<file path="config.mk">
export PLATFORM = ihp-sg13g2
export DESIGN_NAME = encoder4_2_seq
export DESIGN_NICKNAME = d
export VERILOG_FILES = /design/src/rtl/encoder_pkg.sv /design/src/rtl/encoder_pick.sv /design/src/rtl/encoder4_2_seq.sv
export SDC_FILE = /design/constraint.sdc
export NUM_CORES = 1
export LEC_CHECK = 0
export BUFFER_PORTS_ARGS = -buffer_cell sg13g2_buf_2
export CAP_MARGIN = 5
export CORE_AREA = 22 22 85 88
export CTS_BUF_LIST = sg13g2_buf_4
export CTS_CLUSTER_SIZE = 8
export DETAILED_ROUTE_END_ITERATION = 12
export DIE_AREA = 0 0 107 110
export PLACE_DENSITY = 0.41
export REMOVE_ABC_BUFFERS = 1
export SLEW_MARGIN = 20
export SYNTH_ARGS = -nofsm -noshare
export SYNTH_HDL_FRONTEND = slang
export SYNTH_SLANG_ARGS = --single-unit
</file>
<file path="constraint.sdc">
create_clock -name Clock -period 0.8 [get_ports Clock]
set_input_delay 0.2 -clock Clock [delete_from_list [all_inputs] [get_ports Clock]]
set_output_delay 0.2 -clock Clock [all_outputs]
set_load 0.005 [all_outputs]
</file>
<file path="src/rtl/encoder_pkg.sv">
// Shared constants, FSM state type and mask helper for the 4-to-2 sequential encoder.
// Optional feature macro: ENCODER_ROUND_ROBIN_EN (round-robin selection instead of fixed priority).
package encoder_pkg;

  localparam int N_LINES = 4;
  localparam int CODE_W  = 2;

  typedef enum logic {
    EMPTY = 1'b0,
    HOLD  = 1'b1
  } state_t;

  // One-hot mask selecting a single request line by its index.
  function automatic logic [N_LINES-1:0] line_mask(input logic [CODE_W-1:0] idx);
    line_mask = {{(N_LINES-1){1'b0}}, 1'b1} << idx;
  endfunction

endpackage

</file>
<file path="src/rtl/encoder_pick.sv">
// Combinational index selection over the pending request lines.
// Default build scans downward from 'pointer' (fixed priority when pointer=3).
// With ENCODER_ROUND_ROBIN_EN defined it scans upward from 'pointer', wrapping 3->0.
module encoder_pick
  import encoder_pkg::*;
(
  input  logic [N_LINES-1:0] pending,
  input  logic [CODE_W-1:0]  pointer,
  output logic [CODE_W-1:0]  index,
  output logic               found
);

  logic [CODE_W-1:0] pos_s;

  // Walk the lines from the start position and take the first pending one.
  always_comb begin
    found = 1'b0;
    index = {CODE_W{1'b0}};
    pos_s = {CODE_W{1'b0}};
    for (int k = 0; k < N_LINES; k++) begin
`ifdef ENCODER_ROUND_ROBIN_EN
      pos_s = pointer + k[CODE_W-1:0];
`else
      pos_s = pointer - k[CODE_W-1:0];
`endif
      if (!found && pending[pos_s]) begin
        found = 1'b1;
        index = pos_s;
      end else begin
        found = found;
        index = index;
      end
    end
  end

endmodule

</file>
<file path="src/rtl/encoder4_2_seq.sv">
// Sequential 4-to-2 encoder: captures request lines into Pending and hands out
// one granted index per cycle through a Valid/Ready output stage.
// Optional feature macro: ENCODER_ROUND_ROBIN_EN (round-robin pick with pointer register).
module encoder4_2_seq
  import encoder_pkg::*;
(
  input  logic               Clock,
  input  logic               Reset,
  input  logic               En,
  input  logic [N_LINES-1:0] Y,
  output logic [CODE_W-1:0]  W,
  output logic               Valid,
  input  logic               Ready,
  output logic [N_LINES-1:0] Pending,
  output logic               Busy
);

  state_t             state_r;
  state_t             state_nxt_s;
  logic [N_LINES-1:0] pending_r;
  logic [N_LINES-1:0] pending_nxt_s;
  logic [CODE_W-1:0]  w_r;
  logic [CODE_W-1:0]  w_nxt_s;
  logic               valid_r;
  logic               valid_nxt_s;
  logic               grant_s;
  logic [CODE_W-1:0]  pick_idx_s;
  logic               pick_found_s;
  logic [CODE_W-1:0]  start_s;

`ifdef ENCODER_ROUND_ROBIN_EN
  logic [CODE_W-1:0]  ptr_r;
  logic [CODE_W-1:0]  ptr_nxt_s;
  assign start_s = ptr_r;
`else
  // Scanning downward from the top line gives y3 > y2 > y1 > y0.
  localparam logic [CODE_W-1:0] FIXED_START = 2'd3;
  assign start_s = FIXED_START;
`endif

  encoder_pick u_pick (
    .pending (pending_r),
    .pointer (start_s),
    .index   (pick_idx_s),
    .found   (pick_found_s)
  );

  // State register: FSM, captured requests and the registered output stage.
  always_ff @(posedge Clock or posedge Reset) begin
    if (Reset) begin
      state_r   <= EMPTY;
      pending_r <= 4'b0000;
      w_r       <= 2'd0;
      valid_r   <= 1'b0;
`ifdef ENCODER_ROUND_ROBIN_EN
      ptr_r     <= 2'd0;
`endif
    end else begin
      state_r   <= state_nxt_s;
      pending_r <= pending_nxt_s;
      w_r       <= w_nxt_s;
      valid_r   <= valid_nxt_s;
`ifdef ENCODER_ROUND_ROBIN_EN
      ptr_r     <= ptr_nxt_s;
`endif
    end
  end

  // Next-state logic: decide whether a grant happens and update Pending (set wins over clear).
  always_comb begin
    grant_s       = 1'b0;
    state_nxt_s   = state_r;
    pending_nxt_s = pending_r;
    case (state_r)
      EMPTY: begin
        grant_s     = pick_found_s;
        state_nxt_s = pick_found_s ? HOLD : EMPTY;
      end
      HOLD: begin
        if (Ready) begin
          grant_s     = pick_found_s;
          state_nxt_s = pick_found_s ? HOLD : EMPTY;
        end else begin
          grant_s     = 1'b0;
          state_nxt_s = HOLD;
        end
      end
      default: begin
        grant_s     = 1'b0;
        state_nxt_s = EMPTY;
      end
    endcase
    if (grant_s) begin
      pending_nxt_s = pending_r & ~line_mask(pick_idx_s);
    end else begin
      pending_nxt_s = pending_r;
    end
    if (En) begin
      pending_nxt_s = pending_nxt_s | Y;
    end else begin
      pending_nxt_s = pending_nxt_s;
    end
  end

`ifdef ENCODER_ROUND_ROBIN_EN
  // Round-robin pointer: next search starts just above the line granted last.
  always_comb begin
    if (grant_s) begin
      ptr_nxt_s = pick_idx_s + 2'd1;
    end else begin
      ptr_nxt_s = ptr_r;
    end
  end
`endif

  // Output logic: next W/Valid, W forced to zero whenever nothing is held.
  always_comb begin
    valid_nxt_s = (state_nxt_s == HOLD);
    if (grant_s) begin
      w_nxt_s = pick_idx_s;
    end else if (state_nxt_s == EMPTY) begin
      w_nxt_s = 2'd0;
    end else begin
      w_nxt_s = w_r;
    end
  end

  assign W       = w_r;
  assign Valid   = valid_r;
  assign Pending = pending_r;
  assign Busy    = (|pending_r) | valid_r;

endmodule

</file>
Word-level counts from Yosys, hierarchy flattened
Index checks and enable logic that the tools add are counted.
{"block": "totals", "wordCells": 34, "ff_bits": 7, "output_inout_bits": 8, "inputBits": 8}
{"block": "classes", "muxes": 17, "reduce_logical": 7, "shift": 1, "eq_ne": 1, "n_bitwise": 5}
{"cell": "$mux 2", "count": 6}
{"cell": "$mux 4", "count": 2}
{"cell": "$mux 1", "count": 7}
{"cell": "$and 4x4->4", "count": 1}
{"cell": "$not 4->4", "count": 1}
{"cell": "$or 4x4->4", "count": 1}
{"cell": "$pmux 1 s2", "count": 2}
{"cell": "$reduce_or 4->1", "count": 1}
{"cell": "$shl 1x2->4 const A", "count": 1}
{"cell": "$logic_and 1x1->1", "count": 3}
{"cell": "$logic_not 1->1", "count": 3}
{"cell": "$ne 2x1->1 const B", "count": 1}
{"cell": "$not 1->1", "count": 1}
{"cell": "$or 1x1->1", "count": 1}

Depth between registers and ports, before layout
Gate-level depths: netlist (run 1).
{"block": "logic_depth", "ltp_word": 16, "ltp_mapped": 3, "mapped_depth_nobuf": 3}

Hierarchy
From an unflattened synthesis (run 1), not the netlist that was laid out.
{"block": "unflattened", "hier_cells": 46, "hier_area_um2": 720.2}
{"mod": "encoder4_2_seq", "cells_per_inst": 33, "area_each_um2": 587.8, "instances": 1, "seq_area_each_um2": 342.9}
{"mod": "encoder_pick", "cells_per_inst": 13, "area_each_um2": 132.4, "instances": 1, "seq_area_each_um2": 0.0}

Least setup slack after synthesis (run 1)
No wires, ideal clock.
{"block": "synth_timing", "path_type": "flip-flop to flip-flop", "startpoint": "register, netlist name Valid", "endpoint": "register pending_r[0], in the netlist Pending[0]", "arrival_time_ns": 0.472, "slack_ns": 0.201, "stages_incl_launch_ff": 4, "synth_period_minus_slack_ns": 0.599, "required_time_ns": 0.673, "setup_time_ns": 0.127, "n_path_buf": 0, "cell_sequence": "dfrbpq_1 nor2b_2 nor3_2 o21ai_1"}
{"element": "end signal, assigned", "line": "encoder4_2_seq.sv:60", "rtl": "pending_r <= pending_nxt_s;"}
{"element": "end, declared", "line": "encoder4_2_seq.sv:20", "rtl": "logic [N_LINES-1:0] pending_r;"}

Final worst setup path (run 1)
{"block": "layout_timing", "startpoint": "register pending_r[2], in the netlist Pending[2]", "endpoint": "output port Busy"}
{"block": "layout_via", "elab_chain_len": 2}
{"element": "$reduce_or 4->1", "line": "encoder4_2_seq.sv:131", "rtl": "assign Busy = (|pending_r) | valid_r;"}
{"element": "$or 1x1->1", "line": "encoder4_2_seq.sv:131"}
{"element": "end, declared", "line": "encoder4_2_seq.sv:15", "rtl": "output logic Busy"}
Every way passes these cells.

==> impl_metrics.ini, run 1 <==
[run_status]
status = finished clean

[timing]
tightest_slew_ps = 199
tns_ps = 0
min_period_ps = 781
setup_viol = 0
fanout_violations = 0
finalWorstSetupSlack_ps = 18.8
rsz0062_at_grt = yes
hold_viol_final = 0
skew_ps = 2.06
relSlewSlack_pct = 92.1
min_period_over_period_pct = 97.7
slew_viol_final = 0
fmax_ghz = 1.28

[placement]
place_inst = 48
pre_cts_slack_ps = 118
io_buffers = 15
hpwl_um = 1120
routabilityCongestion = 0.485

[logic_synthesis]
avgSynthCellArea_um2 = 17.4
seq_area_frac_synth_pct = 63.4
ys_types = 10
syn_inst = 31
ys_warn_count = 1
synth_area_um2 = 541
ys_ff_latch = 7

[routing]
wl_metal2_um = 690
drt-total-wl_um = 1360
viasPerCell = 4.75
first_iter_violations = 32
wl_metal3_um = 669
vias = 247
dr.pass1.iters = 4
metal4_length_um = 0
top_layer_used = Metal3
drc = 0
post_drt_wl_per_cell_um = 26.1
ant_nets = 0

[floorplan]
fp.coreArea_um2 = 4040
die_area_um2 = 11800
fp.dieW_um = 107
num_tap_cells = 0
num_io_pins = 16
num_rows = 17
initial_core_util_pct = 13.4
die_h_um = 110

[cts]
cts_tree = done
h-tree-depth = 1
cts_hold_buf = 0
cts_buffers = 3
insertion_delay_ps = 160
clkSinkCount = 7
clockBufferDepth = 2
clockRootBuffer = buf_4
cts.clk_slew.worst_paths_ps = 40

[critical_path]
rrSetupSlack_ps = 110
startpoint_type = register
path_class = register to output port
cp_cell_sequence = nor3_2, nand2_1, buf_2
critPathMaxStageDelay_ps = 190
critPathMaxFanout = 2
worstPathRequired_ps = 600
endpoint_kind = output port
cpMaxStageDelayCell = dfrbpq_2
cp.arrival_ps = 580

[power_and_ir_drop]
ir_drop_mv = 1.89
power.total_mw = 0.847
p_per_area_nw_per_um2 = 1120
p_leak_nw = 205

[final_layout]
diodes = 0
multiInputGateArea_um2 = 176
seq_area_um2 = 348
layout_commonest_cell = buf_2
fin_util_pct = 18.8
final.fill_count = 311
layout_common_cells = buf_2 (16), inv_1 (7), nand2_1 (6), dfrbpq_1 (4), o21ai_1 (4)
nNetsFinal = 61
final_cells = 52
area_growth_syn_to_layout_pct = 40.3
drive_above_1_share_pct = 50.0

[worst_hold_path]
min_path_type = primary input to register

[grt]
antenna_found_initial = 0
grt_pass1_vias = 263
grt_overflow = 0
grt_first_pass_wirelength_um = 1930
grt_usage_pct = 1.73
grt_max_degree = 8

[job]
maxCapViolCount = 0
==> worst max-delay path: cells and delay by family, from the launching register on <==
kind,cells,cell delay (ps)
flops,1,190
buf+inv,1,80
simple gates,2,150
==> where the power goes <==
group / switching (mW) / total [mW] / internal (mW)
clock network: 0.0874 / 0.228 / 0.141
logic: 0.0472 / 0.0949 / 0.0476
registers: 0.0190 / 0.524 / 0.505
total: 0.154 / 0.847 / 0.693
==> registers in the layout, indices dropped and copies added, names as in the netlist <==
register,flops
Pending,4
W,2
Valid,1
==> cells by family after synthesis <==
logic type	share of synthesized area, %
AOI/OAI and AO/OA	14.1
DFF	63.4
buffers and inverters	6.04
and+or+nand+nor	16.4
==> worst paths after layout <==
path                                  from    endpoint  cells past startpoint
min in group asynchronous            Reset  Pending[1]                      2
worst min register to register        W[0]        W[0]                      2
worst max register to register       Valid  Pending[1]                      3
worst min-delay path                  Y[1]  Pending[1]                      3
max in group asynchronous            Reset        W[0]                      2
worst max-delay path            Pending[2]        Busy                      3
==> final cells by class <==
| class | instances | area share [%] |
|---|---|---|
| clock buffer | 3 | 5.74 |
| inverter | 6 | 4.31 |
| multi-input combinational | 18 | 23.2 |
| timing repair buffer | 17 | 20.1 |
| clock inverter | 1 | 0.718 |
| sequential | 7 | 45.9 |
==> synth_stat cells <==
library cell	number	share of area, %
dfrbpq_1	7	63
a21oi_1	2	3.4
a22oi_1	2	4.0
nand2_1	6	8.1
nor3_2	1	3.0
nor3_1	1	1.7
o21ai_1	4	6.7
nor2_1	1	1.3
inv_1	6	6.0
nor2b_2	1	2.3
==> through the flow <==
stage          instance area [um2]  hold WS, ps
4_1_cts                        762          197
6_report                       758          200
2_1_floorplan                  541          270
3_5_place_dp                   691          279
3_3_place_gp                   691          274
5_1_grt                        758          203
==> metal layers <==
metal   GRT usage, %  up-vias
Metal1             -      147
Metal2          3.68      100
Metal3          3.25        0
Metal4             0        0
Metal5             0        -
==> what timing repair did <==
action,in CTS,in global routing
setup endpoints to repair,1,5
setup buffers,1,0
pin swaps,0,4
gates resized for setup,4,2
No activity file was read; power rests on OpenSTA's default activity.
==> run 2, diff against run 1 <==
--- a/config.mk
+++ b/config.mk
@@ -8,7 +8,6 @@
 export BUFFER_PORTS_ARGS = -buffer_cell sg13g2_buf_2
 export CAP_MARGIN = 5
 export CORE_AREA = 22 22 85 88
-export CTS_BUF_LIST = sg13g2_buf_4
 export CTS_CLUSTER_SIZE = 8
 export DETAILED_ROUTE_END_ITERATION = 12
 export DIE_AREA = 0 0 107 110
==> impl_metrics.ini, run 2 (same netlist as run 1, synthesis figures left out) <==
[routing]
vias = 259
ant_nets = 0
first_iter_violations = 31
post_drt_wl_per_cell_um = 25.5
drc = 0
dr.pass1.iters = 4
drt-total-wl_um = 1380
viasPerCell = 4.80

[final_layout]
layout_commonest_cell = buf_2
seq_area_um2 = 348
nNetsFinal = 63
final.fill_count = 311
drive_above_1_share_pct = 48.1
layout_common_cells = buf_2 (19), inv_1 (7), nand2_1 (6), dfrbpq_1 (4), o21ai_1 (4)
largest_reg_flops = 4
multiInputGateArea_um2 = 176
diodes = 0
area_growth_syn_to_layout_pct = 39.9
design_area_um2 = 757

[placement]
hpwl_um = 1120
io_buffers = 15
place_area_um2 = 691
routabilityCongestion = 0.485

[run_status]
status = finished clean

[cts]
h-tree-depth = 1
cts_buffers = 3
clockRootBuffer = buf_2
cts_hold_buf = 0
insertion_delay_ps = 150
clockBufferDepth = 2
cts_tree = done
cts.clk_slew.worst_paths_ps = 50
clkSinkCount = 7

[timing]
setup_viol = 0
hold_viol_final = 0
fmax_ghz = 1.30
rsz0062_at_grt = yes
min_period_ps = 772
slew_viol_final = 0
fanout_violations = 0
relSlewSlack_pct = 91.9
skew_ps = 3.34
min_period_over_period_pct = 96.5
tightest_slew_ps = 202

[critical_path]
crit_start = Pending[3]
path_buf_inv = 1
path_class = register to output port
critPathMaxStageDelay_ps = 190
ff2ff_path_depth = 4
critPathMaxFanout = 2
worstReg2RegStart = Pending[3]
endpoint_kind = output port
cp.depth = 3
worstPathRequired_ps = 600
startpoint_type = register
cp.arrival_ps = 570
critPathTopFamily = flip-flops
cpMaxStageDelayCell = dfrbpq_2
cp_cell_sequence = nor3_2, nand2_1, buf_2

[grt]
antenna_found_initial = 0
grt_overflow = 0
grt_usage_pct = 1.74
grt_first_pass_wirelength_um = 1950
grt_pass1_vias = 270
grt_max_degree = 8

[power_and_ir_drop]
p_leak_nw = 204
power.total_mw = 0.783
p_per_area_nw_per_um2 = 1040
ir_drop_mv = 4.34

[floorplan]
die_h_um = 110
fp.coreArea_um2 = 4040
initial_core_util_pct = 13.4
fp.dieW_um = 107
num_tap_cells = 0
num_io_pins = 16
die_area_um2 = 11800
num_rows = 17

[job]
maxCapViolCount = 0

[worst_hold_path]
hold_path_depth = 3
min_path_type = primary input to register
worstHoldStart = Y[1]
-- run 2: tightest hold or removal path, stage by stage --
cell     delay [ps]
buf_2            60
nand2_1          30
o21ai_1          40
-- run 2: power by group --
group,internal [mW],total (mW),switching [mW]
Sequential,0.502,0.517,0.0144
Combinational,0.0524,0.106,0.0537
Clock,0.0778,0.161,0.0826
Total,0.633,0.783,0.151
-- run 2: path summary, 6_finish.rpt --
path / slack [ps] / end
worst max-delay path: 30 / Busy
worst min-delay path: 210 / Pending[1]
worst max register to register: 80 / Pending[1]
worst min register to register: 290 / W[0]
max in group asynchronous: 370 / W[0]
min in group asynchronous: 410 / Pending[1]
-- run 2: per-stage QoR --
| stage | cells | hold WS (ps) | setup TNS, ps | setup WS, ps | util [%] |
|---|---|---|---|---|---|
| after floorplan | 31 | 270 | 0 | 201 | - |
| after global placement | 48 | 274 | 0 | 117 | 17.1 |
| after detailed placement | 48 | 279 | 0 | 118 | 17.1 |
| after CTS | 54 | 203 | 0 | 8.09 | 18.6 |
| after global routing | 54 | 207 | -46.3 | -27.4 | 18.7 |
| final | 54 | 207 | 0 | 28.0 | 18.7 |
-- run 2: layout make-up --
cell class	instances	share of cell area, %
flip-flops and latches	7	46.0
multi-input cells	18	23.3
repair buffers	19	22.1
inverters	6	4.32
clock buffers	3	3.60
clock inverters	1	0.719
-- run 2: metal layers --
layer,routed length [um],GRT usage [%],up-vias
Metal4,0,0,0
Metal5,0,0,-
Metal3,668,3.28,0
Metal2,711,3.72,108
Metal1,-,-,151
-- run 2: repair_timing --
item                                    CTS  global route
setup buffers                             2             0
gates cloned                              0             0
endpoints found under the setup margin    1             4
pin swaps                                 1             1
gates resized for setup                   4             1
==> run 3, diff against run 2 <==
==> constraint.sdc (replaced) <==
create_clock -name Clock -period 0.8 [get_ports Clock]
set_input_delay 0.08 -clock Clock [delete_from_list [all_inputs] [get_ports Clock]]
set_output_delay 0.08 -clock Clock [all_outputs]
set_load 0.005 [all_outputs]
==> impl_metrics.ini, run 3 (same netlist as run 1, synthesis figures left out) <==
[run_status]
status = finished clean

[routing]
drt-total-wl_um = 1300
viasPerCell = 4.90
vias = 245
drc = 0
ant_nets = 0
post_drt_wl_per_cell_um = 26.0
first_iter_violations = 9
dr.pass1.iters = 2

[critical_path]
cp_cell_sequence = nor3_1, nand2_1, buf_2
endpoint_kind = output port
critPathTopFamily = flip-flops
critPathMaxFanout = 6
startpoint_type = register
cp.depth = 3
cpMaxStageDelayCell = dfrbpq_1
worstPathRequired_ps = 720
ff2ff_path_depth = 3
critPathMaxStageDelay_ps = 230
cp.arrival_ps = 650
path_buf_inv = 1
path_class = register to output port

[floorplan]
die_h_um = 110
fp.dieW_um = 107
initial_core_util_pct = 13.4
num_rows = 17
fp.coreArea_um2 = 4040
num_tap_cells = 0
die_area_um2 = 11800
num_io_pins = 16

[timing]
tns_ps = 0
min_period_over_period_pct = 91.3
fmax_ghz = 1.37
tightest_slew_ps = 194
fanout_violations = 0
hold_viol_final = 0
setup_viol = 0
relSlewSlack_pct = 92.2
skew_ps = 1.64
finalWorstSetupSlack_ps = 69.7
rsz0062_at_grt = no
min_period_ps = 730
slew_viol_final = 0

[cts]
clockBufferDepth = 2
cts_tree = done
h-tree-depth = 1
insertion_delay_ps = 150
cts_buffers = 3
cts_resized = 0
clkSinkCount = 7
cts.clk_slew.worst_paths_ps = 40
postCtsSetupBuffers = 0
clockRootBuffer = buf_2
cts_hold_buf = 0

[placement]
io_buffers = 15
hpwl_um = 1070
routabilityCongestion = 0.484
place_inst = 46
pre_cts_slack_ps = 123

[final_layout]
area_growth_syn_to_layout_pct = 31.2
fin_util_pct = 17.6
layout_common_cells = buf_2 (18), dfrbpq_1 (7), inv_1 (7), nand2_1 (6), o21ai_1 (4)
diodes = 0
nNetsFinal = 59
layout_commonest_cell = buf_2
drive_above_1_share_pct = 40.0
largest_reg_flops = 4
final_cells = 50

[power_and_ir_drop]
netSwitchingPower_mw = 0.141
netSwitchingFraction_pct = 18.5
p_leak_nw = 207
p_per_area_nw_per_um2 = 1070
p_int_mw = 0.619
clkPwrFrac_pct = 20.4
p_comb_share_pct = 10.8
power.total_mw = 0.760
ir_drop_mv = 4.60
seqPwrFrac_pct = 68.8

[grt]
grt_overflow = 0
grt_usage_pct = 1.73
antenna_found_initial = 0
grt_first_pass_wirelength_um = 2000
grt_pass1_vias = 300
grt_max_degree = 8

[worst_hold_path]
min_path_type = primary input to register
hold_path_depth = 3

[job]
maxCapViolCount = 0
[run 3: changes by cell type in the layout (fill, tap and decap cells not counted)]
cell      previous run  this run
buf_1                3         0
dfrbpq_1             4         7
dfrbpq_2             3         0
buf_2               19        18
nor2_1               0         1
nor2_2               1         0
nor3_1               0         1
nor3_2               2         1
[run 3: layer usage]
metal	track usage (%)	up-vias	wire, um
Metal1	-	144	-
Metal2	3.76	101	642
Metal3	3.18	0	657
Metal4	0	0	0
Metal5	0	-	0
[run 3: final timing paths]
kind / start / to / slack (ps)
hold reg to reg: W[0] / W[0] / 300
setup reg to reg: Valid / Pending[0] / 130
max in group asynchronous: Reset / Valid / 490
min in group asynchronous: Reset / W[0] / 290
setup / recovery: Pending[3] / Busy / 70
hold / removal: Y[1] / Pending[1] / 100
[run 3: worst register-to-register path, delay by kind of cell, from the launching register on]
family          cells  stage delay [ps]
flops               1              200
simple gates        2              260
compound gates      1               80
[run 3: area by class of cell]
cell class	count	area, um2
Clock inverter	1	5.44
Fill cell	313	3330
Clock buffer	3	27.2
Sequential cell	7	343
Multi-Input combinational cell	18	165
Inverter	6	32.7
Timing Repair Buffer	15	136
[run 3: power groups by stage]
stage          Combinational (mW)  Sequential (mW)  Clock (mW)
2_1_floorplan              0.0329            0.523           0
3_3_place_gp               0.0858            0.528           0
3_5_place_dp               0.0856            0.528           0
4_1_cts                    0.0862            0.523       0.163
5_1_grt                    0.0969            0.527       0.173
6_report                   0.0820            0.522       0.155
[run 3: metrics by stage]
| step | instance area [um2] | hold slack [ps] |
|---|---|---|
| 2_1_floorplan | 541 | 174 |
| 3_3_place_gp | 677 | 251 |
| 3_5_place_dp | 677 | 255 |
| 4_1_cts | 709 | 93.1 |
| 5_1_grt | 709 | 101 |
| 6_report | 709 | 98.8 |
